<file path="src/rtl/pc_src_reg_pkg.sv">
// Shared definitions for the PC source selector: branch condition encodings
// and the default exception handler address.
package pc_src_reg_pkg;

    localparam logic [1:0] COND_EQ  = 2'd0;  // zero
    localparam logic [1:0] COND_NE  = 2'd1;  // !zero
    localparam logic [1:0] COND_LEZ = 2'd2;  // zero | neg
    localparam logic [1:0] COND_GT  = 2'd3;  // !zero & !neg

    localparam logic [31:0] EXC_VECTOR_DEFAULT = 32'h04C4_B4B4;

endpackage

</file>
<file path="src/rtl/pc_src_mux.sv">
// Combinational NSRC-way next-PC selector. One slot is overridden with the
// exception vector; o_valid is low when the select is outside 0..NSRC-1.
module pc_src_mux #(
    parameter int              WIDTH      = 32,
    parameter int              NSRC       = 6,
    parameter int              SEL_W      = 3,
    parameter int              EXC_SLOT   = 3,
    parameter logic [WIDTH-1:0] EXC_VECTOR = '0
) (
    input  logic [SEL_W-1:0]      i_sel,
    input  logic [NSRC*WIDTH-1:0] i_src_data,
    output logic [WIDTH-1:0]      o_data,
    output logic                  o_valid,
    output logic                  o_is_exc
);

    always_comb begin
        o_data   = '0;
        o_valid  = 1'b0;
        o_is_exc = 1'b0;
        // Every select bit takes part in the match, so high bits cannot alias a slot.
        for (int i = 0; i < NSRC; i++) begin
            if (i_sel == SEL_W'(i)) begin
                o_data  = i_src_data[i*WIDTH +: WIDTH];
                o_valid = 1'b1;
            end
        end
        if (i_sel == SEL_W'(EXC_SLOT)) begin
            o_data   = EXC_VECTOR;
            o_valid  = 1'b1;
            o_is_exc = 1'b1;
        end
    end

endmodule

</file>
<file path="src/rtl/pc_src_reg.sv">
// PC/EPC register block: condition decode, write priority (bad select,
// misalignment trap, normal commit) and the status pulses/flags.
module pc_src_reg
    import pc_src_reg_pkg::*;
#(
    parameter int               WIDTH      = 32,
    parameter int               NSRC       = 6,
    parameter int               SEL_W      = 3,
    parameter int               EXC_SLOT   = 3,
    parameter logic [WIDTH-1:0] EXC_VECTOR = WIDTH'(EXC_VECTOR_DEFAULT),
    parameter logic [WIDTH-1:0] RESET_PC   = '0
) (
    input  logic                  clk,
    input  logic                  reset,
    input  logic [SEL_W-1:0]      src_sel,
    input  logic [NSRC*WIDTH-1:0] src_data,
    input  logic                  pc_write,
    input  logic                  pc_write_cond,
    input  logic [1:0]            cond_mode,
    input  logic                  zero,
    input  logic                  neg,
    input  logic                  epc_write,
    input  logic                  err_clear,
    output logic [WIDTH-1:0]      pc_out,
    output logic [WIDTH-1:0]      epc_out,
    output logic                  pc_changed,
    output logic                  misalign_trap,
    output logic                  bad_sel_err
);

    logic [WIDTH-1:0] w_target;
    logic             w_valid;
    logic             w_is_exc;
    logic             w_cond_true;
    logic             w_do_wr;
    logic             w_misalign;

    logic [WIDTH-1:0] r_pc;
    logic [WIDTH-1:0] r_epc;
    logic             r_pc_changed;
    logic             r_misalign_trap;
    logic             r_bad_sel_err;

    pc_src_mux #(
        .WIDTH      (WIDTH),
        .NSRC       (NSRC),
        .SEL_W      (SEL_W),
        .EXC_SLOT   (EXC_SLOT),
        .EXC_VECTOR (EXC_VECTOR)
    ) u_mux (
        .i_sel      (src_sel),
        .i_src_data (src_data),
        .o_data     (w_target),
        .o_valid    (w_valid),
        .o_is_exc   (w_is_exc)
    );

    always_comb begin
        w_cond_true = 1'b0;
        case (cond_mode)
            COND_EQ:  w_cond_true = zero;
            COND_NE:  w_cond_true = ~zero;
            COND_LEZ: w_cond_true = zero | neg;
            COND_GT:  w_cond_true = ~zero & ~neg;
            default:  w_cond_true = 1'b0;
        endcase
    end

    assign w_do_wr    = pc_write | (pc_write_cond & w_cond_true);
    // The exception vector is trusted and never trapped on alignment.
    assign w_misalign = w_valid & ~w_is_exc & (|w_target[1:0]);

    always_ff @(posedge clk or posedge reset) begin
        if (reset) begin
            r_pc            <= RESET_PC;
            r_epc           <= '0;
            r_pc_changed    <= 1'b0;
            r_misalign_trap <= 1'b0;
            r_bad_sel_err   <= 1'b0;
        end else begin
            r_pc_changed    <= 1'b0;
            r_misalign_trap <= 1'b0;
            if (err_clear) begin
                r_bad_sel_err <= 1'b0;
            end
            if (epc_write) begin
                r_epc <= src_data[WIDTH-1:0];
            end
            // Later assignments override: set beats clear, trap EPC beats epc_write.
            if (w_do_wr) begin
                if (!w_valid) begin
                    r_bad_sel_err <= 1'b1;
                end else if (w_misalign) begin
                    r_pc            <= EXC_VECTOR;
                    r_epc           <= r_pc;
                    r_misalign_trap <= 1'b1;
                    r_pc_changed    <= 1'b1;
                end else begin
                    r_pc         <= w_target;
                    r_pc_changed <= 1'b1;
                end
            end
        end
    end

    assign pc_out        = r_pc;
    assign epc_out       = r_epc;
    assign pc_changed    = r_pc_changed;
    assign misalign_trap = r_misalign_trap;
    assign bad_sel_err   = r_bad_sel_err;

endmodule

</file>
<file path="config.mk">
export PLATFORM = asap7
export DESIGN_NAME = pc_src_reg
export DESIGN_NICKNAME = d
export VERILOG_FILES = /design/src/rtl/pc_src_reg_pkg.sv /design/src/rtl/pc_src_mux.sv /design/src/rtl/pc_src_reg.sv
export SDC_FILE = /design/constraint.sdc
export NUM_CORES = 1
export LEC_CHECK = 0
export ABC_AREA = 0
export BUFFER_PORTS_ARGS = -buffer_cell BUFx2_ASAP7_75t_R
export CAP_MARGIN = 20
export CORE_MARGIN = 3
export CORE_UTILIZATION = 44
export CORNER = BC
export CTS_BUF_LIST = BUFx16f_ASAP7_75t_R
export CTS_CLUSTER_DIAMETER = 40
export DETAILED_ROUTE_END_ITERATION = 10
export GPL_TIMING_DRIVEN = 0
export PLACE_DENSITY = 0.83
export SLEW_MARGIN = 5
export SYNTH_ARGS = -nofsm -noshare
export SYNTH_HDL_FRONTEND = slang
export SYNTH_SLANG_ARGS = --single-unit
</file>
<file path="constraint.sdc">
# times in ps, capacitances in fF
create_clock -name clk -period 180 [get_ports clk]
set_clock_uncertainty 15 [all_clocks]
set_input_delay 27 -clock clk [delete_from_list [all_inputs] [get_ports clk]]
set_output_delay 27 -clock clk [all_outputs]
set_load 10 [all_outputs]
</file>
* Word level (Yosys, flattened, before mapping) *
Index checks and enable logic that the tools add are counted.

cells by class
  magnitude comparators = 0
  reductions and logical operators = 4
  divide/modulo/power cells = 0
  multiply operators = 0
  eq/ne operators = 8
  shifts and indexed selects = 0
  mux-type cells = 27
  bitwise operators = 9
  add/sub/neg operators = 0

operators with widths
  cell                                            number
  two-way mux 32 bit                              11
  two-way mux 1 bit                               15
  == test 3 x 2 -> 1 bit (second input constant)  2
  == test 3 bit (second input constant)           2
  bitwise AND 1 bit                               4
  == test 2 bit (second input constant)           2
  case mux 1 bit (4 select lines)                 1
  == test 3 x 1 -> 1 bit (second input constant)  1
  zero test 3 bit                                 1
  NOT 1 bit                                       3
  == test 2 x 1 -> 1 bit (second input constant)  1
  zero test 2 bit                                 1
  bitwise OR 1 bit                                2
  AND reduction 2 bit                             1
  OR reduction 2 bit                              1

word-level totals
  logic and storage cells = 53
  memory bits (writable) = 0
  ROM bits = 0
  input bits = 205
  register bits = 67
  latch bits = 0
  output and inout bits = 67
  memories = 0

* Longest topological paths before layout *
  depth in word-level cells = 12
  depth in mapped cells = 9
  mapped depth without buffers = 6

* Hierarchy *
A second synthesis with hierarchy kept.

second synthesis, totals
  cell total of the unflattened synthesis = 625
  area total of the unflattened synthesis = 77.055 µm²

by module, submodules not included
  module      sequential area each (µm²)  times used  cells an instance  area an instance (µm²)
  pc_src_reg  25.398                      1           410                55.914
  pc_src_mux  0.000                       1           215                21.141

* Worst setup path before layout *
No wires, ideal clock.

  kind = in2reg
  start = input port src_sel[0]
  end = register r_epc[16], in the netlist epc_out[16]
  arrival time = 165.9 ps
  setup slack = -15.9 ps
  required time = 150.0 ps
  buffers on the path = 3
  setup time = 15.0 ps
  stages on the path = 8
  cell sequence = BUFx6f -> OR2x2 -> OA33x2 -> AND4x1 -> BUFx6f -> BUFx3 -> OA21x2 -> AOI21x1

on the way
  word-level cells in the longest chain between the ends = 12
  elaborated cells between the ends (all ways) = 26
  those cells by class = eq/ne: 5; mux: 16; bitwise: 3; reduce/logical: 2

ends and longest elaborated chain
  item                                                                  RTL line          RTL
  start: declaration                                                    pc_src_reg.sv:15  input logic [SEL_W-1:0] src_sel,
  zero test 3 bit                                                       pc_src_mux.sv:23  if (i_sel == SEL_W'(i)) begin
  two-way mux 1 bit or two-way mux 32 bit (tied branches) (5 in a row)  pc_src_mux.sv:23
  two-way mux 1 bit or two-way mux 32 bit (tied branches)               pc_src_mux.sv:28  if (i_sel == SEL_W'(EXC_SLOT)) begin
  bitwise AND 1 bit or OR reduction 2 bit (tied branches)               pc_src_reg.sv:71  assign w_misalign = w_valid & ~w_is_exc & (|w_target[1:0]);
  bitwise AND 1 bit                                                     pc_src_reg.sv:71
  two-way mux 32 bit                                                    pc_src_reg.sv:93  end else if (w_misalign) begin
  two-way mux 32 bit (*)                                                pc_src_reg.sv:91  if (!w_valid) begin
  two-way mux 32 bit (*)                                                pc_src_reg.sv:90  if (w_do_wr) begin
  end signal: assignment                                                pc_src_reg.sv:87  r_epc <= src_data[WIDTH-1:0];
  end signal: assignment                                                pc_src_reg.sv:95  r_epc <= r_pc;
  end: declaration                                                      pc_src_reg.sv:39  logic [WIDTH-1:0] r_epc;

Every way passes the cells marked *; elsewhere a longest branch is shown, timed or not.
A chain may end at the register's enable or synchronous reset.

* Worst setup path after layout *
  start = input port src_sel[2]
  end = register r_epc[21], in the netlist epc_out[21]

The elaborated chain is that of the path after synthesis.

==> impl_results.md <==
* Commonest non-fill, non-tap cell in the layout: BUFx2_ASAP7_75t_R
* Final nets at approximately 1100
* Post-synthesis instance total at 560
* Count of non-filler cells in the finished layout at around 990
* Top library cells by usage in the layout, fill and taps aside: BUFx2_ASAP7_75t_R, OA21x2_ASAP7_75t_R, INVx1_ASAP7_75t_R, DFFASRHQNx1_ASAP7_75t_R, TIEHIx1_ASAP7_75t_R
* Setup TNS after final layout at 0 ps
* Normalized max-slew margin at between 60 and 70%
* Number of warnings issued by yosys at 1
* Final-layout worst hold slack at roughly 2.7 ps
* Root buffer selected by CTS: BUFx16f_ASAP7_75t_R
* Worst Tran Pin Value at roughly 100 ps
* Max stage delay cell, worst path: AND4x1_ASAP7_75t_R
* First-pass GRT wire length at slightly above 4 mm
* Summed instance area of the synthesized netlist at approximately 70 µm²
* I/O pins at approximately 270
* Starting utilization of the core area at 45.9%
* Sequential element share of the synthesized area at a little over a third
* Clock net sink count at between 60 and 70
* Data required, critical path at about 190 ps
* Worst min-delay path category: in -> reg
* Cell area after layout at around 99 µm²
* Via count at ~7300
* Total die area at around 350 µm²
* Timing-limited maximum frequency at ~5600 MHz
* Maximum number of pins on one net before global-route repair at 39
* Yosys cell types at 32
* Minimum clock period after layout at between 150 and 200 ps
* Row Count at between 40 and 50
* Cell-by-cell trace of the critical path: BUFx2 > BUFx6f > INVx6 > OA33x2 > AND4x1 > BUFx6f > NOR2x2 > BUFx6f > AOI21x1
* Cell area after placement at about 94 µm²
* Core area at ~150 µm²
* GRT Residual Overflow at 0
* Fraction of layout cells with a size suffix above 1 at a little over half
* Final setup fails at 0
* Clock tree from TritonCTS: done
* Maximum fanout count along the critical path at 8
* Final total power at approximately 2.5 mW
* Routed via count divided by cell count at 7.37
* Routability Congestion at approximately 0.58
* Nature of the critical path endpoint: flop
* Number of max-slew violations in the final report at 0
* Hold Violations, Final at 0
* Bufs and invs on worst path at 5
* Ant diodes at 0
* Crit-path most repeated cell: BUFx6f_ASAP7_75t_R
* Port Buffer Count at 235
* Via count of the first global-routing pass at about 6500
* Number of buffers created by CTS at 9
* Post-DRT Antenna Nets at 0
* Arrival time of data at the critical path endpoint at 185 ps
* Type of the worst setup path: in -> reg
* DR DRC count at 0
* Drt first pass iters at 5
* Standby leakage power at about 53 nW
* Largest delay contributor family on the critical path: buffers and inverters
* Synth-to-layout area growth at 41.3%
* Post-layout worst setup margin at just over 0.6 ps
* Largest stage delay on the critical path at 25 ps
* Violation count after the first detailed-route iteration at 184
* Final cycle utilization of the critical path at between 90 and 100%
* Placed wire-length estimate at roughly 2.4 mm
* Clock-pin slew on the worst setup and hold paths at 8 ps
* Worst IR drop on VDD at between 6 and 7 mV
* Placed instance count at 951
* Routed length per instance at roughly 3.0 µm
* Core Util, Final at 64.8%
* Synth Register Bits at 65
* Category of the worst setup path launch point: primary input
* Overall die height at roughly 19 µm
* Worst-case setup slack after placement at -42.5 ps
* Global-route usage over all layers at approximately 9.8%
* Routed WL at about 2.9 mm
* Pwr Density at between 20000 and 30000 mW/mm²
* Average size of a mapped cell at roughly 0.13 µm²
* Die outline width at 18.6 µm
* Status: completed
* CTS H-Tree Depth at 3
* Clk buf depth at 2
* Worst-Skew Late Latency at ~37 ps
* Max-cap violation count at 0
==> worst min-delay path, stage by stage <==
cell                 delay, ps
BUFx2_ASAP7_75t_R           10
BUFx2_ASAP7_75t_R           12
BUFx2_ASAP7_75t_R           12
OAI22x1_ASAP7_75t_R          6
==> flip-flops by register name, indices dropped and copies added, names as in the netlist <==
register and flops:
pc_out 30, epc_out 32, pc_changed 1, misalign_trap 1, bad_sel_err 1
==> routing by layer <==
| layer | global-route usage, % | up-vias | wire [µm] |
|---|---|---|---|
| M6 | 0 | 0 | 10 |
| M1 | - | 2575 | - |
| M2 | 18.6 | 3723 | 816 |
| M5 | 5.23 | 4 | 259 |
| M4 | 8.80 | 147 | 698 |
| M7 | 0 | - | 0 |
| M3 | 16.3 | 814 | 1150 |
==> repair_timing <==
item                       in CTS  in global routing
setup endpoints to repair      27                 27
resized for setup               4                 13
cloned                          1                  3
pin swaps                       0                  2
hold buffers                    5                  0
hold endpoints to repair       30                  0
setup buffers                   1                  8
==> cell families (layout without fill, tap and decap cells) <==
logic type / count (synthesis) / in the layout / share of synthesized area (%)
other: 2 / 67 / 0.125
buffers and inverters: 130 / 400 / 11.3
flip-flops: 65 / 65 / 35.1
AO/OA/AOI/OAI: 244 / 244 / 38.1
AND/OR/NAND/NOR: 119 / 119 / 15.3
==> final cells by class <==
| type | count | area (µm²) |
|---|---|---|
| fillers | 902 | 53.7 |
| multi-input cells | 363 | 37.8 |
| flip-flops and latches | 65 | 24.6 |
| repair buffers | 254 | 19.1 |
| plain buffers | 57 | 5.29 |
| inverters | 73 | 3.38 |
| tie cells | 67 | 2.93 |
| clock buffers | 9 | 2.89 |
| well taps | 90 | 2.62 |
| clock inverters | 7 | 0.467 |
==> Yosys cell counts <==
cell type / count / area share [%]
OA21x2_ASAP7_75t_R: 79 / 11
INVx1_ASAP7_75t_R: 71 / 4.4
DFFASRHQNx1_ASAP7_75t_R: 65 / 35
AO21x1_ASAP7_75t_R: 47 / 5.9
BUFx2_ASAP7_75t_R: 44 / 4.6
AO32x1_ASAP7_75t_R: 34 / 5.7
AOI21x1_ASAP7_75t_R: 31 / 5.2
NAND2x1_ASAP7_75t_R: 31 / 3.9
AND2x2_ASAP7_75t_R: 30 / 3.7
AND3x1_ASAP7_75t_R: 19 / 2.4
OA211x2_ASAP7_75t_R: 17 / 2.8
AO22x1_ASAP7_75t_R: 14 / 2.6
OA22x2_ASAP7_75t_R: 12 / 2.5
OR3x1_ASAP7_75t_R: 12 / 1.5
NOR2x1_ASAP7_75t_R: 8 / 1.0
BUFx3_ASAP7_75t_R: 6 / 0.75
OR2x2_ASAP7_75t_R: 6 / 0.75
AND4x1_ASAP7_75t_R: 5 / 0.73
BUFx6f_ASAP7_75t_R: 5 / 1.0
OA33x2_ASAP7_75t_R: 5 / 1.0
OR4x1_ASAP7_75t_R: 5 / 0.73
AO33x2_ASAP7_75t_R: 3 / 0.62
BUFx4f_ASAP7_75t_R: 2 / 0.33
INVx2_ASAP7_75t_R: 1 / 0.083
INVx3_ASAP7_75t_R: 1 / 0.10
NAND2x2_ASAP7_75t_R: 1 / 0.21
NOR2x2_ASAP7_75t_R: 1 / 0.21
NOR3x1_ASAP7_75t_R: 1 / 0.23
OAI21x1_ASAP7_75t_R: 1 / 0.17
OAI22x1_ASAP7_75t_R: 1 / 0.21
TIEHIx1_ASAP7_75t_R: 1 / 0.062
TIELOx1_ASAP7_75t_R: 1 / 0.062
==> power breakdown <==
part / internal [mW] / switching, mW
logic: 0.432 / 0.687
registers: 0.575 / 0.0642
clock network: 0.468 / 0.265
total: 1.47 / 1.02
==> path summary, 6_finish.rpt <==
| kind | end | slack, ps | depth (start not counted) | start |
|---|---|---|---|---|
| setup / recovery | epc_out[21] | 0.6 | 9 | src_sel[2] |
| hold / removal | bad_sel_err | 3 | 4 | err_clear |
| setup reg to reg | epc_out[19] | 66 | 3 | epc_out[19] |
| hold reg to reg | epc_out[9] | 23 | 1 | pc_out[9] |
| max in group asynchronous | pc_out[10] | 77 | 4 | reset |
| min in group asynchronous | epc_out[20] | 5 | 3 | reset |
Power figures use the tool's default switching activity.
